==> src/rtl/led_pattern_sequencer_if.sv <==
// Pattern-table load port: host (master) pushes one entry per Cfg_valid & Cfg_ready beat.
// Cfg_ready is driven by the sequencer and drops while a sequence is running or starting.
interface led_pattern_sequencer_if #(
  parameter int AW       = 3,
  parameter int NUM_LEDS = 3,
  parameter int DUR_W    = 8
);
  logic                Cfg_valid;
  logic                Cfg_ready;
  logic [AW-1:0]       Cfg_addr;
  logic [NUM_LEDS-1:0] Cfg_pattern;
  logic [DUR_W-1:0]    Cfg_duration;
  logic                Cfg_last;

  modport master (
    output Cfg_valid, Cfg_addr, Cfg_pattern, Cfg_duration, Cfg_last,
    input  Cfg_ready
  );

  modport slave (
    input  Cfg_valid, Cfg_addr, Cfg_pattern, Cfg_duration, Cfg_last,
    output Cfg_ready
  );
endinterface

==> src/rtl/led_pattern_sequencer.sv <==
// Table-driven LED sequencer; IO_voltage follows Start by 1 cycle, steps last max(dur,1) ticks.
// Table writes are back-pressured (Cfg_ready=0) outside IDLE; define LED_SEQ_LOOP_EN to repeat forever.
module led_pattern_sequencer #(
  parameter int CLOCK_FREQUENCY = 27000000,
  parameter int TICK_MS         = 10,
  parameter int NUM_LEDS        = 3,
  parameter int DEPTH           = 8,
  parameter int DUR_W           = 8,
  localparam int AW             = $clog2(DEPTH)
) (
  input  logic                  Clock,
  input  logic                  Reset_n,
  led_pattern_sequencer_if.slave cfg,
  input  logic                  Start,
  input  logic                  Stop,
  output logic                  Busy,
  output logic                  Done,
  output logic [AW-1:0]         Step_index,
  output logic [NUM_LEDS-1:0]   IO_voltage
);

  localparam int TICK_COUNT = (CLOCK_FREQUENCY / 1000) * TICK_MS - 1;
  localparam int PW         = (TICK_COUNT > 0) ? $clog2(TICK_COUNT + 1) : 1;

  typedef enum logic {IDLE, RUN} state_t;

  typedef struct packed {
    logic [NUM_LEDS-1:0] pattern;
    logic [DUR_W-1:0]    duration;
  } entry_t;

  entry_t              tbl [DEPTH];
  state_t              state_q, state_d;
  logic [PW-1:0]       pcnt_q, pcnt_d;
  logic [DUR_W-1:0]    dcnt_q, dcnt_d;
  logic [AW-1:0]       step_d;
  logic [NUM_LEDS-1:0] io_d;
  logic                done_d;
  logic [AW-1:0]       last_idx_q;
  logic                last_valid_q;

  logic                cfg_wr;
  entry_t              cur;
  logic [AW-1:0]       nxt_step;
  logic [DUR_W-1:0]    eff_dur;
  logic                tick;
  logic                step_end;
  logic                at_last;

  assign cfg.Cfg_ready = (state_q == IDLE) & ~Start;
  assign cfg_wr        = cfg.Cfg_valid & cfg.Cfg_ready;
  assign Busy          = (state_q == RUN);

  assign cur      = tbl[Step_index];
  assign nxt_step = Step_index + AW'(1);
  assign eff_dur  = (cur.duration == '0) ? DUR_W'(1) : cur.duration;
  assign tick     = (pcnt_q == PW'(TICK_COUNT));
  assign step_end = tick & (dcnt_q == eff_dur - DUR_W'(1));
  assign at_last  = (Step_index == last_idx_q);

  // Table storage has no reset; contents are only meaningful once written.
  always_ff @(posedge Clock) begin
    if (cfg_wr)
      tbl[cfg.Cfg_addr] <= entry_t'{pattern: cfg.Cfg_pattern, duration: cfg.Cfg_duration};
  end

  always_ff @(posedge Clock or negedge Reset_n) begin
    if (!Reset_n) begin
      last_idx_q   <= '0;
      last_valid_q <= 1'b0;
    end else if (cfg_wr && cfg.Cfg_last) begin
      last_idx_q   <= cfg.Cfg_addr;
      last_valid_q <= 1'b1;
    end
  end

  always_ff @(posedge Clock or negedge Reset_n) begin
    if (!Reset_n) begin
      state_q    <= IDLE;
      pcnt_q     <= '0;
      dcnt_q     <= '0;
      Step_index <= '0;
      IO_voltage <= '0;
      Done       <= 1'b0;
    end else begin
      state_q    <= state_d;
      pcnt_q     <= pcnt_d;
      dcnt_q     <= dcnt_d;
      Step_index <= step_d;
      IO_voltage <= io_d;
      Done       <= done_d;
    end
  end

  always_comb begin
    state_d = state_q;
    pcnt_d  = pcnt_q;
    dcnt_d  = dcnt_q;
    step_d  = Step_index;
    io_d    = IO_voltage;
    done_d  = 1'b0;
    case (state_q)
      IDLE: begin
        if (Start && last_valid_q && !Stop) begin
          state_d = RUN;
          pcnt_d  = '0;
          dcnt_d  = '0;
          step_d  = '0;
          io_d    = tbl[0].pattern;
        end
      end
      RUN: begin
        // Stop wins over any step expiry landing on the same edge.
        if (Stop) begin
          state_d = IDLE;
          pcnt_d  = '0;
          dcnt_d  = '0;
          step_d  = '0;
          io_d    = '0;
        end else begin
          pcnt_d = tick ? '0 : pcnt_q + PW'(1);
          if (step_end) begin
            dcnt_d = '0;
            if (at_last) begin
`ifdef LED_SEQ_LOOP_EN
              step_d  = '0;
              io_d    = tbl[0].pattern;
`else
              state_d = IDLE;
              pcnt_d  = '0;
              step_d  = '0;
              io_d    = '0;
              done_d  = 1'b1;
`endif
            end else begin
              step_d = nxt_step;
              io_d   = tbl[nxt_step].pattern;
            end
          end else if (tick) begin
            dcnt_d = dcnt_q + DUR_W'(1);
          end
        end
      end
      default: state_d = IDLE;
    endcase
  end

endmodule

==> src/flat_wrapper.sv <==
// flat-port wrapper written by rule: the top's interface ports become plain ports
module led_pattern_sequencer_flat 
#(
  parameter int CLOCK_FREQUENCY = 27000000,
  parameter int TICK_MS         = 10,
  parameter int NUM_LEDS        = 3,
  parameter int DEPTH           = 8,
  parameter int DUR_W           = 8,
  localparam int AW             = $clog2(DEPTH)
)
  (Clock, Reset_n, Start, Stop, Busy, Done, Step_index, IO_voltage, cfg_Cfg_valid, cfg_Cfg_addr, cfg_Cfg_pattern, cfg_Cfg_duration, cfg_Cfg_last, cfg_Cfg_ready);
  led_pattern_sequencer_if #(.AW((3)), .NUM_LEDS(NUM_LEDS), .DUR_W(DUR_W)) cfg_i ();
  input  logic Clock;
  input  logic Reset_n;
  input  logic Start;
  input  logic Stop;
  output logic Busy;
  output logic Done;
  output logic [AW-1:0] Step_index;
  output logic [NUM_LEDS-1:0] IO_voltage;
  input wire logic [$bits(cfg_i.Cfg_valid)-1:0] cfg_Cfg_valid;
  input wire logic [$bits(cfg_i.Cfg_addr)-1:0] cfg_Cfg_addr;
  input wire logic [$bits(cfg_i.Cfg_pattern)-1:0] cfg_Cfg_pattern;
  input wire logic [$bits(cfg_i.Cfg_duration)-1:0] cfg_Cfg_duration;
  input wire logic [$bits(cfg_i.Cfg_last)-1:0] cfg_Cfg_last;
  output wire logic [$bits(cfg_i.Cfg_ready)-1:0] cfg_Cfg_ready;
  assign cfg_i.Cfg_valid = cfg_Cfg_valid;
  assign cfg_i.Cfg_addr = cfg_Cfg_addr;
  assign cfg_i.Cfg_pattern = cfg_Cfg_pattern;
  assign cfg_i.Cfg_duration = cfg_Cfg_duration;
  assign cfg_i.Cfg_last = cfg_Cfg_last;
  assign cfg_Cfg_ready = cfg_i.Cfg_ready;
  led_pattern_sequencer #(.CLOCK_FREQUENCY(CLOCK_FREQUENCY), .TICK_MS(TICK_MS), .NUM_LEDS(NUM_LEDS), .DEPTH(DEPTH), .DUR_W(DUR_W)) u_core (.Clock(Clock), .Reset_n(Reset_n), .cfg(cfg_i), .Start(Start), .Stop(Stop), .Busy(Busy), .Done(Done), .Step_index(Step_index), .IO_voltage(IO_voltage));
endmodule
==> config.mk <==
export PLATFORM = ihp-sg13g2
export DESIGN_NAME = led_pattern_sequencer_flat
export DESIGN_NICKNAME = d
export VERILOG_FILES = /design/src/rtl/led_pattern_sequencer_if.sv /design/src/rtl/led_pattern_sequencer.sv /design/src/flat_wrapper.sv
export SDC_FILE = /design/constraint.sdc
export NUM_CORES = 1
export LEC_CHECK = 0
export ABC_CLOCK_PERIOD_IN_PS = 2200
export BUFFER_PORTS_ARGS = -buffer_cell sg13g2_buf_2
export CORE_MARGIN = 18
export CORE_UTILIZATION = 50
export CTS_CLUSTER_DIAMETER = 100
export CTS_CLUSTER_SIZE = 8
export DETAILED_ROUTE_END_ITERATION = 10
export GPL_ROUTABILITY_DRIVEN = 1
export MAX_ROUTING_LAYER = Metal4
export PLACE_DENSITY_LB_ADDON = 0.3
export REMOVE_ABC_BUFFERS = 1
export SLEW_MARGIN = 0
export SYNTH_ARGS = -nofsm -noshare
export SYNTH_HDL_FRONTEND = slang
export SYNTH_SLANG_ARGS = --single-unit
==> constraint.sdc <==
create_clock -name Clock -period 2.2 [get_ports Clock]
set_input_delay 0 -clock Clock [delete_from_list [all_inputs] [get_ports Clock]]
set_output_delay 0 -clock Clock [all_outputs]
set_load 0.02 [all_outputs]
# --- Yosys cells after proc, flatten, opt, wreduce, memory -nomap -nowiden ---
# Memories as Yosys holds them, arrays and structs flattened.
# Cells that the tools add are included.
totals:
  register_bits: 39
  latchBits: 0
  ram_bits: 88
  mem_bits_ro: 0
  output_inout_bits: 9
  word_cells: 64
  memories: 1
classes:
  addsub: 4
  mul: 0
  div_mod_pow: 0
  n_lt_le_gt_ge: 0
  eq_ne: 6
  n_shift: 0
  muxes: 33
  bitwise: 5
  n_reduce_logical: 7
mem_list:
  columns: ["name", "words", "word_bits", "read_ports", "rd_clocked_by_memory_dff", "wr", "line_no", "text"]
  rows:
  - ["u_core.tbl", 8, 11, 3, 0, 1, "led_pattern_sequencer.sv:32", "entry_t tbl [DEPTH];"]
ops:
  columns: ["cell", "count"]
  rows:
  - ["19-bit 2-to-1 mux", 5]
  - ["8-bit 2-to-1 mux", 5]
  - ["19-bit case mux with 2 select lines", 1]
  - ["3-bit 2-to-1 mux", 8]
  - ["19-bit by 1-bit adder with 19-bit output, second input constant", 1]
  - ["19-bit equality test, second input constant", 1]
  - ["8-bit case mux with 2 select lines", 1]
  - ["3-bit case mux with 2 select lines", 2]
  - ["1-bit 2-to-1 mux", 10]
  - ["8-bit by 1-bit adder with 8-bit output, second input constant", 1]
  - ["8-bit equality test", 1]
  - ["8-bit zero test", 1]
  - ["8-bit by 1-bit subtractor with 8-bit output, second input constant", 1]
  - ["4-bit != test, second input constant", 1]
  - ["2-bit AND reduction", 2]
  - ["3-bit by 1-bit adder with 3-bit output, second input constant", 1]
  - ["1-bit bitwise AND", 3]
  - ["3-bit equality test", 1]
  - ["1-bit logical AND", 3]
  - ["3-bit != test, second input constant", 1]
  - ["2-bit != test, second input constant", 1]
  - ["1-bit inverter", 2]
  - ["1-bit case mux with 2 select lines", 1]
  - ["1-bit zero test", 1]

# --- Logic depth before layout (Yosys ltp) ---
# Gate-level depths: netlist of run 1.
# An unclocked memory read counts as a cell.
logic_depth:
  word_depth: 9
  mapped_depth: 16
  ltp_nobuf: 11

# --- Least setup slack after synthesis of run 1 ---
# OpenSTA, ideal clock, no wires.
synth_timing:
  path_type: "register to register"
  startpoint: "register u_core.Step_index[1]"
  endpoint: "register u_core.IO_voltage[0]"
  t_arrival_ns: 1.912
  path_slack_ns: 0.166
  path_stages_with_launch: 15
  cell_sequence: "dfrbpq_1 > buf_16 > mux4_1 > nand2b_1 > inv_1 > a22oi_1 > buf_4 > nor4_1 > mux2_1 > xnor2_1 > nor4_2 > nand2b_2 > buf_8 > a21oi_2 > mux2_1"
synth_via:
  elab_chain_len: 8
  word_cells_on_any_way: 14
  cone_classes: "add/sub (2); eq/ne (3); mux (5); bitwise (1); reduce/logical (2); memory (1)"
synth_lines:
  columns: ["item", "line_no", "text"]
  rows:
  - ["from (decl)", "led_pattern_sequencer.sv:18", "output logic [AW-1:0] Step_index,"]
  - ["from (signal assigned)", "led_pattern_sequencer.sv:89", "Step_index <= step_d;"]
  - ["memory 8 x 11 bit", null, null]
  - ["8-bit zero test", "led_pattern_sequencer.sv:56", "assign eff_dur = (cur.duration == '0) ? DUR_W'(1) : cur.duration;"]
  - ["8-bit 2-to-1 mux", "led_pattern_sequencer.sv:56", null]
  - ["8-bit by 1-bit subtractor with 8-bit output", "led_pattern_sequencer.sv:58", "assign step_end = tick & (dcnt_q == eff_dur - DUR_W'(1));"]
  - ["8-bit equality test", "led_pattern_sequencer.sv:58", null]
  - ["1-bit bitwise AND", "led_pattern_sequencer.sv:58", null]
  - ["3-bit != test (no source line)", null, null]
  - ["2-bit AND reduction (no source line)", null, null]
  - ["to (signal assigned)", "led_pattern_sequencer.sv:90", "IO_voltage <= io_d;"]
  - ["to (decl)", "led_pattern_sequencer.sv:19", "output logic [NUM_LEDS-1:0] IO_voltage"]
# Several ways; a longest one is shown, not always the timed one. The select of a mux whose other input is x is not followed.
# A chain may end at the register's enable or synchronous reset.

# --- Final worst setup path of run 1 ---
layout_timing:
  startpoint: "register u_core.Step_index[1]"
  endpoint: "register u_core.IO_voltage[1]"
# The elaborated chain is that of the path after synthesis.

==> flow_summary_export.csv, run 1 <==
group,metric,value,unit
clock_network,cts_root_buf,"buf_8",
global_routing,grt_pass1_wl,35.1,mm
placement,place_congestion,0.560,
outcome,status,"finished, violations left",
pwr,p_switching,1600,uW
sta,finalSetupViolCount,0,
critical_path,arrival,2.38,ns
pwr,seq_power_share,0.478,
pwr,powerDensity,542,mW/mm2
critical_path,critPathCaptureType,"flop",
pwr,power_switching_share,0.198,
clock_network,clkSinkCount,127,
layout,antenna_cells,0,
sta,skew,0.0196,ns
pwr,ir_drop,10.9,mV
route,via_per_inst,6.18,
route,metal2_length,11.9,mm
clock_network,cts_tree,"built",
critical_path,crit_type,"reg -> reg",
critical_path,worstPathMaxFanout,8,
synthesis,ys_seq_area_frac,0.513,
route,postRouteAntennaNets,0,
synthesis,synth.avg_cell_area,20.3,um2
pwr,fin_total_pwr,8100,uW
placement,port_buffers,28,
route,drt-initial-drc-count,288,
layout,syn2layout_area_growth,23.0,%
sta,grt_setup_unrepaired,"yes",
pwr,comb_power_share,0.150,
placement,hpwl,15.6,mm
pwr,power_leakage,0.654,uW
clock_network,h-tree-depth,5,
synthesis,syn-cell-area,0.0121,mm2
route,first_pass_iters,4,
sta,slew_violations,0,
floorplanning,die-area,0.0368,mm2
global_routing,grt_overflow,0,
pwr,p_int,6490,uW
job,drv_cap,0,
floorplanning,num_rows,40,
global_routing,grt_pass1_vias,5225,
pwr,clock_power_share,0.373,
sta,hold_ws,0.0554,ns
floorplanning,die_w,192,um
clock_network,clock_path_buffers,3,
sta,drv_fanout,1,
route,wl_per_cell,27.2,um
synthesis,ys.flop_type,"dfrbpq_1",
floorplanning,start_util,0.516,
layout,seqCellArea,0.00623,mm2
synthesis,synthCells,599,
route,metal4_length,816,um
layout,multi_input_area,0.00522,mm2
sta,hold_violations,0,
clock_network,clkTransAtPathRegs,0.02,ns
synthesis,synthDistinctLibCells,39,
floorplanning,num_tap_cells,0,
outcome,violations,"max-fanout violations",
sta,finalCriticalPeriod,2.15,ns
synthesis,ys_warn_count,1,
route,wl_metal3,9.08,mm
global_routing,antenna_found_initial,0,
placement,dp_worst_setup_slack,-0.00602,ns
synthesis,yosysTopAreaCell,"dfrbpq_1",
clock_network,insertion_delay,0.38,ns
global_routing,grt_max_degree,17,
global_routing,track_usage,0.114,
synthesis,synthTopCellsByArea,"dfrbpq_1, mux2_1, mux4_1, o21ai_1, nor2_1",
layout,fillers,1111,
floorplanning,die_h,192,um
synthesis,synth_top_area_frac,0.513,
route,drc,0,
critical_path,critPathRequiredTime,2.43,ns
sta,max_clock_freq,466,MHz
layout,fin_nets,822,
floorplanning,core-area,0.0235,mm2
layout,layout-drive-gt1-share,0.149,
route,via_count,4950,
sta,layout_setup_ws,0.0538,ns
sta,tightest_slew,0.491,ns
floorplanning,num_io_pins,29,
route,drt-total-wl,21.8,mm
clock_network,cts_inserted_buffers,49,
min_path,hold_class,"in -> reg",
sta,fin_crit_sh,0.976,
sta,maxSlewHeadroom,0.804,
synthesis,synth_seq_cells,127,
critical_path,start_kind,"flop",
## flip-flops by register name (all words and copies together) (netlist names)
name / cells
u_core.last_valid_q: 1
u_core.dcnt_q: 8
u_core.Busy: 1
u_core.tbl: 88
u_core.Step_index: 3
u_core.pcnt_q: 19
u_core.last_idx_q: 3
u_core.IO_voltage: 3
u_core.Done: 1
## metal layers
metal / global-route usage / vias up / share of wire
Metal1: - / 2539 / -
Metal2: 0.215 / 2282 / 0.54
Metal3: 0.124 / 129 / 0.42
Metal4: 0.000970 / 0 / 0.038
Metal5: - / - / 0
## worst paths after layout
check,startpoint,to,slack [ns],cells after the start
max in group asynchronous,Reset_n,u_core.pcnt_q[11],1.45,4
worst min-delay path,cfg_Cfg_valid,u_core.last_valid_q,0.06,4
worst min register to register,u_core.last_valid_q,u_core.last_valid_q,0.28,1
min in group asynchronous,Reset_n,u_core.Step_index[2],0.19,2
worst max-delay path,u_core.Step_index[1],u_core.IO_voltage[1],0.05,14
worst max register to register,u_core.Step_index[1],u_core.IO_voltage[1],0.05,14
## power groups by stage
stage	logic [uW]	clock network [uW]	registers, uW
after floorplan	799	0	3860
after global placement	1090	0	3880
after detailed placement	1130	0	3890
after CTS	1170	3040	3870
after global routing	1330	3170	3910
final	1210	3020	3870
## cells in the final DEF, fill, tap and decap left out, types with 2 or more instances in the layout
cell type,count
nand3_1,22
buf_8,36
mux4_1,11
o21ai_1,39
or2_1,2
tiehi,88
nand2b_2,3
buf_1,46
a21oi_1,12
buf_4,2
or3_1,5
a21o_1,5
nor4_2,3
and2_1,15
xor2_1,2
nor2b_1,8
nor2_2,4
nor4_1,9
nand4_1,10
buf_16,18
mux2_1,110
a21oi_2,3
nor2_1,37
nor3_1,12
xnor2_1,16
dfrbpq_1,124
and4_1,6
dlygate4sd3_1,20
a22oi_1,2
nand2b_1,19
buf_2,41
dfrbpq_2,3
nand2_1,32
and3_1,6
a221oi_1,7
inv_1,16
inv_4,2
## repair_timing
action	CTS	global route
endpoints found under the setup margin	4	16
endpoints found under the hold margin	95	0
hold buffers	20	0
gates resized for setup	1	23
pin swaps	1	8
setup buffers	0	9
## Yosys cell counts (2+ instances only)
master / count
dfrbpq_1: 127
mux2_1: 110
o21ai_1: 39
nor2_1: 38
nand2_1: 32
buf_1: 31
nand3_1: 22
nand2b_1: 19
xnor2_1: 16
and2_1: 15
inv_1: 15
a21oi_1: 13
nor3_1: 12
mux4_1: 11
nand4_1: 10
nor4_1: 10
nor2b_1: 8
a221oi_1: 7
and3_1: 6
and4_1: 6
buf_2: 6
buf_8: 6
a21o_1: 5
or3_1: 5
buf_16: 3
buf_4: 3
inv_2: 3
nand2b_2: 3
nor2_2: 3
a21oi_2: 2
a22oi_1: 2
nor4_2: 2
or2_1: 2
xor2_1: 2
## critical path, stage by stage, from the launching register on
cell and delay [ns]:
dfrbpq_2 0.21, buf_16 0.09, buf_16 0.07, mux2_1 0.15
o21ai_1 0.10, a221oi_1 0.14, a21o_1 0.17, nor4_2 0.22
mux2_1 0.16, nand4_1 0.15, o21ai_1 0.07, nand2b_2 0.13
buf_2 0.09, mux2_1 0.15, a221oi_1 0.09
## cells by family after synthesis
kind of cell	share of synthesized area
XOR/XNOR	0.0215
multiplexers	0.199
flip-flops	0.513
AO/OA/AOI/OAI	0.0567
buffers and inverters	0.0580
other	0.000598
AND/OR/NAND/NOR	0.151
## stage by stage
stage,instance area (um2),std cells,util,setup TNS [ns]
floorplan,12200,637,-,-4.73
global placement,12900,723,0.548,0
detailed placement,12900,723,0.548,-0.00602
CTS,14700,793,0.626,0
global route,14900,801,0.635,-0.171
finish,14900,801,0.635,0
## final cells by class
cell class                      instances  share of cell area
Sequential cell                       127               0.417
Multi-Input combinational cell        404               0.350
Clock buffer                           49               0.101
Timing Repair Buffer                  114              0.0819
Tie cell                               88              0.0428
Inverter                               18             0.00741
Clock inverter                          1            0.000365
No activity file was read; power rests on OpenSTA's default activity.
==> run 2, diff against run 1 <==
--- a/config.mk
+++ b/config.mk
@@ -7,6 +7,7 @@
 export LEC_CHECK = 0
 export ABC_CLOCK_PERIOD_IN_PS = 2200
 export BUFFER_PORTS_ARGS = -buffer_cell sg13g2_buf_2
+export CAP_MARGIN = 20
 export CORE_MARGIN = 18
 export CORE_UTILIZATION = 50
 export CTS_CLUSTER_DIAMETER = 100
@@ -14,7 +15,7 @@
 export DETAILED_ROUTE_END_ITERATION = 10
 export GPL_ROUTABILITY_DRIVEN = 1
 export MAX_ROUTING_LAYER = Metal4
-export PLACE_DENSITY_LB_ADDON = 0.3
+export PLACE_DENSITY = 0.7
 export REMOVE_ABC_BUFFERS = 1
 export SLEW_MARGIN = 0
 export SYNTH_ARGS = -nofsm -noshare
==> run 2 against run 1 <==
  * The flow still finishes with violations (max-fanout violations)
  * Via count is 2.2% lower
  * Clock skew is 0.0099 ns lower
  * Maximum frequency is 3.5% higher
  * First-iteration DRC count is 57% higher
  * Global-route usage is 0.21 points lower
  * Combinational power hardly changed
  * Non-clock buffer count is 6 lower
  * Setup slack better by 0.072 ns
  * Cell count is 0.75% lower
  * Design area is 0.49% lower
==> flow_summary_export.csv, run 2 (synthesis results as in run 1) <==
group,metric,value,unit
pwr,power_leakage,0.654,uW
route,postRouteAntennaNets,0,
clock_network,cts_inserted_buffers,49,
sta,finalCriticalPeriod,2.07,ns
min_path,worstHoldStart,"cfg_Cfg_valid",
floorplanning,core-area,0.0235,mm2
layout,antenna_cells,0,
route,wl_per_cell,27.1,um
sta,drv_fanout,1,
sta,fin_crit_sh,0.943,
critical_path,critPathSlowestCell,"dfrbpq_2",
critical_path,crit_chain,"buf_8 -> mux2_1 -> nor2_1 -> a221oi_1 -> and2_2 -> nor4_2 -> mux2_1 -> xnor2_1 -> nor4_2 -> nand2b_2 -> buf_1 -> o21ai_1 -> nand3_1",
critical_path,critPathRequiredTime,2.44,ns
sta,max_clock_freq,482,MHz
global_routing,grt_overflow,0,
global_routing,track_usage,0.112,
route,via_count,4840,
critical_path,critPathMaxStageDelay,0.25,ns
layout,fillers,1128,
critical_path,arrival,2.31,ns
layout,top_register,"u_core.tbl",
clock_network,cts_root_buf,"buf_8",
placement,hpwl,15.4,mm
critical_path,crit_buf_inv,2,
route,drt-total-wl,21.6,mm
layout,final_cell_mix,"dfrbpq_1, mux2_1, tiehi",
sta,maxSlewHeadroom,0.808,
outcome,status,"finished, violations left",
layout,fin_nets,816,
clock_network,clkTransAtPathRegs,0.03,ns
layout,layout-drive-gt1-share,0.150,
clock_network,insertion_delay,0.37,ns
placement,place_congestion,0.576,
pwr,ir_drop,5.05,mV
placement,placed_area,0.0129,mm2
layout,largest_reg_flops,88,
critical_path,critPathCaptureType,"flop",
sta,finalSetupViolCount,0,
sta,grt_setup_unrepaired,"yes",
placement,dp_worst_setup_slack,-0.0367,ns
layout,final_common_cell,"dfrbpq_1",
job,drv_cap,0,
global_routing,grt_pass1_vias,5207,
critical_path,worstReg2RegStart,"u_core.Step_index[1]",
global_routing,grt_pass1_wl,34.4,mm
sta,slew_violations,0,
floorplanning,start_util,0.516,
route,drt-initial-drc-count,453,
global_routing,grt_max_degree,17,
layout,syn2layout_area_growth,22.4,%
clock_network,clkSinkCount,127,
route,drc,0,
sta,skew,0.00966,ns
layout,design_area,0.0149,mm2
layout,multi_input_area,0.00522,mm2
layout,top_regs,"u_core.tbl x88, u_core.pcnt_q x19, u_core.dcnt_q x8",
sta,layout_setup_ws,0.126,ns
min_path,hold_class,"in -> reg",
floorplanning,num_rows,40,
sta,tightest_slew,0.482,ns
placement,port_buffers,28,
critical_path,worstPathMaxFanout,8,
floorplanning,die_w,192,um
layout,seqCellArea,0.00623,mm2
sta,hold_violations,0,
clock_network,cts_tree,"built",
global_routing,antenna_found_initial,0,
critical_path,crit_type,"reg -> reg",
outcome,violations,"max-fanout violations",
route,first_pass_iters,4,
critical_path,crit_family,"simple AND/OR/NAND/NOR gates",
pwr,powerDensity,545,mW/mm2
route,via_per_inst,6.09,
critical_path,start_kind,"flop",
clock_network,clock_path_buffers,3,
floorplanning,num_io_pins,29,
floorplanning,num_tap_cells,0,
clock_network,h-tree-depth,5,
critical_path,crit_start,"u_core.Step_index[1]",
floorplanning,die-area,0.0368,mm2
floorplanning,die_h,192,um
-- run 2: where the power goes --
part	total, uW	switching, uW	internal (uW)
clock network	3020	866	2150
registers	3860	177	3690
logic	1200	555	650
-- run 2: path summary, 6_finish.rpt --
path / depth (start not counted) / endpoint / slack, ns
hold / removal: 4 / u_core.last_valid_q / 0.05
setup reg to reg: 13 / u_core.Step_index[2] / 0.13
hold reg to reg: 1 / u_core.last_valid_q / 0.28
min in group asynchronous: 2 / u_core.pcnt_q[0] / 0.21
setup / recovery: 13 / u_core.Step_index[2] / 0.13
max in group asynchronous: 4 / u_core.dcnt_q[2] / 1.45
-- run 2: stage by stage --
stage | hold WS (ns) | util | std cells | setup TNS [ns] | total power (uW)
after floorplan | 0.0609 | - | 637 | -4.73 | 4660
after global routing | 0.102 | 0.632 | 795 | -0.172 | 8410
after detailed placement | 0.195 | 0.547 | 718 | -0.0645 | 5000
after global placement | 0.195 | 0.547 | 718 | 0 | 4960
after CTS | 0.0345 | 0.626 | 789 | 0 | 8070
final | 0.0502 | 0.632 | 795 | 0 | 8090
-- run 2: repair_timing --
item / 4_1_cts / 5_1_grt
pin swaps: 0 / 9
hold endpoints to repair: 99 / 0
hold buffers: 21 / 0
setup buffers: 0 / 7
setup endpoints to repair: 5 / 14
gates resized for setup: 1 / 16
-- run 2: layout make-up --
class,count,share of cell area
tie,88,0.0430
timing repair buffer,108,0.0781
clock buffer,49,0.101
multi-input combinational,404,0.351
clock inverter,1,0.000366
sequential,127,0.419
inverter,18,0.00696
-- run 2: worst register-to-register path, delay by kind of cell (launching register included) --
kind	cells	stage delay (ns)
flip-flops	1	0.25
buffers and inverters	2	0.25
AO/OA/AOI/OAI	2	0.19
multiplexers	2	0.37
XOR/XNOR	1	0.11
AND/OR/NAND/NOR	6	0.76
-- run 2: metal layers --
metal   GRT usage  vias up  routed length [um]
Metal1          -     2529                   -
Metal2      0.208     2211               11800
Metal3      0.125      100                9170
Metal4   0.000242        0                 556
Metal5          -        -                   0
==> run 3, diff against run 2 <==
--- a/config.mk
+++ b/config.mk
@@ -14,6 +14,7 @@
 export CTS_CLUSTER_SIZE = 8
 export DETAILED_ROUTE_END_ITERATION = 10
 export GPL_ROUTABILITY_DRIVEN = 1
+export HOLD_SLACK_MARGIN = 0.15
 export MAX_ROUTING_LAYER = Metal4
 export PLACE_DENSITY = 0.7
 export REMOVE_ABC_BUFFERS = 1
==> run 3 against run 2 <==
  * Cell count grew 0.38%
  * Critical endpoint is now u_core.IO_voltage[0]
  * Combinational power is essentially flat
  * Global-route usage is essentially flat
  * First-iteration DRC count shrank 13%
  * Via count grew 0.50%
  * Flip-flop and latch count is the same
  * The flow still finishes with violations (max-fanout violations)
  * Maximum frequency shrank 1.0%
  * Setup slack lost 0.022 ns
  * Highest routed layer unchanged
==> flow_summary_export.csv, run 3 (synthesis results as in run 1) <==
group,metric,value,unit
outcome,status,"finished, violations left",
outcome,violations,"max-fanout violations",
sta,drv_fanout,1,
critical_path,critPathSlowestCell,"dfrbpq_2",
placement,port_buffers,28,
pwr,powerDensity,544,mW/mm2
clock_network,cts_inserted_buffers,49,
route,via_count,4864,
layout,top_regs,"u_core.tbl x88, u_core.pcnt_q x19, u_core.dcnt_q x8",
critical_path,crit_family,"multiplexers",
clock_network,clkSinkCount,127,
floorplanning,die-area,0.0368,mm2
critical_path,worstPathMaxFanout,7,
job,drv_cap,0,
sta,slew_violations,0,
sta,hold_ws,0.201,ns
floorplanning,num_tap_cells,0,
floorplanning,start_util,0.516,
route,drc,0,
clock_network,clock_path_buffers,3,
critical_path,r2r_slack,0.10,ns
layout,layout-drive-gt1-share,0.148,
layout,seqCellArea,0.00623,mm2
global_routing,grt_pass1_wl,34.5,mm
sta,max_clock_freq,477,MHz
layout,top_register,"u_core.tbl",
sta,grt_setup_unrepaired,"yes",
pwr,ir_drop,7.56,mV
clock_network,cts_root_buf,"buf_8",
sta,fin_crit_sh,0.952,
floorplanning,die_h,192,um
sta,tightest_slew,0.469,ns
placement,place_congestion,0.576,
route,via_per_inst,6.10,
layout,final_cell_mix,"dfrbpq_1, mux2_1, tiehi",
placement,placed_area,0.0129,mm2
global_routing,grt_max_degree,17,
route,wl_metal3,9.09,mm
sta,finalSetupViolCount,0,
layout,final_common_cell,"dfrbpq_1",
route,first_pass_iters,4,
placement,hpwl,15.4,mm
layout,syn2layout_area_growth,22.6,%
critical_path,crit_buf_inv,3,
floorplanning,core-area,0.0235,mm2
global_routing,grt_pass1_vias,5226,
sta,setup_tns,0,ns
route,wl_per_cell,27.0,um
route,postRouteAntennaNets,0,
clock_network,cts_tree,"built",
route,drt-initial-drc-count,393,
route,drt-total-wl,21.5,mm
floorplanning,die_w,192,um
global_routing,antenna_found_initial,0,
global_routing,grt_overflow,0,
layout,fin_nets,819,
critical_path,critPathRequiredTime,2.45,ns
layout,antenna_cells,0,
route,metal4_length,697,um
critical_path,arrival,2.34,ns
min_path,hold_class,"in -> async",
sta,maxSlewHeadroom,0.813,
clock_network,clkTransAtPathRegs,0.03,ns
floorplanning,num_io_pins,29,
critical_path,crit_chain,"buf_2 -> mux4_1 -> nand2b_1 -> inv_1 -> a22oi_1 -> nor4_2 -> mux2_1 -> xnor2_1 -> nor4_2 -> nand2b_2 -> buf_1 -> a21oi_2 -> mux2_1",
global_routing,track_usage,0.112,
critical_path,critPathMaxStageDelay,0.25,ns
sta,skew,0.0136,ns
critical_path,critPathCaptureType,"flop",
layout,design_area,0.0149,mm2
critical_path,crit_type,"reg -> reg",
layout,fillers,1127,
route,metal2_length,11.7,mm
critical_path,start_kind,"flop",
pwr,power_leakage,0.653,uW
layout,multi_input_area,0.00521,mm2
clock_network,insertion_delay,0.37,ns
clock_network,h-tree-depth,5,
sta,finalCriticalPeriod,2.10,ns
layout,largest_reg_flops,88,
sta,hold_violations,0,
floorplanning,num_rows,40,
-- run 3: final timing paths --
| path | start | end | cells after the start |
|---|---|---|---|
| hold reg to reg | u_core.last_valid_q | u_core.last_valid_q | 1 |
| setup reg to reg | u_core.Step_index[1] | u_core.IO_voltage[0] | 13 |
| min in group Clock | cfg_Cfg_valid | u_core.tbl[5][10] | 4 |
| setup / recovery | u_core.Step_index[1] | u_core.IO_voltage[0] | 13 |
| max in group asynchronous | Reset_n | u_core.dcnt_q[2] | 4 |
| hold / removal | Reset_n | u_core.pcnt_q[0] | 2 |
-- run 3: metrics by stage --
stage / setup slack, ns / power [uW] / utilization / cells
final: 0.105 / 8100 / 0.632 / 798
after floorplan: -0.423 / 4660 / - / 637
after global placement: 0.0612 / 4960 / 0.547 / 718
after global routing: -0.0589 / 8410 / 0.632 / 798
after CTS: 0.0464 / 8070 / 0.628 / 791
after detailed placement: -0.0367 / 5000 / 0.547 / 718
-- run 3: report_power, final --
| group | total, uW | switching, uW | internal (uW) |
|---|---|---|---|
| Sequential | 3860 | 176 | 3690 |
| Combinational | 1210 | 558 | 656 |
| Clock | 3020 | 866 | 2150 |
| Total | 8100 | 1600 | 6500 |
-- run 3: timing repair --
item | 4_1_cts | 5_1_grt
setup endpoints to repair | 5 | 14
hold endpoints to repair | 126 | 0
gates resized for setup | 1 | 14
hold buffers | 23 | 0
setup buffers | 0 | 9
pin swaps | 0 | 9
-- run 3: layer usage --
layer	track usage	part of all wire
Metal4	0.000242	0.032
Metal5	-	0
Metal2	0.207	0.54
Metal3	0.126	0.42
-- run 3: layout make-up --
class | instances | share of cell area
flip-flops and latches | 127 | 0.419
multi-input cells | 404 | 0.350
clock buffers | 49 | 0.101
repair buffers | 111 | 0.0793
tie cells | 88 | 0.0430
inverters | 18 | 0.00696
clock inverters | 1 | 0.000366
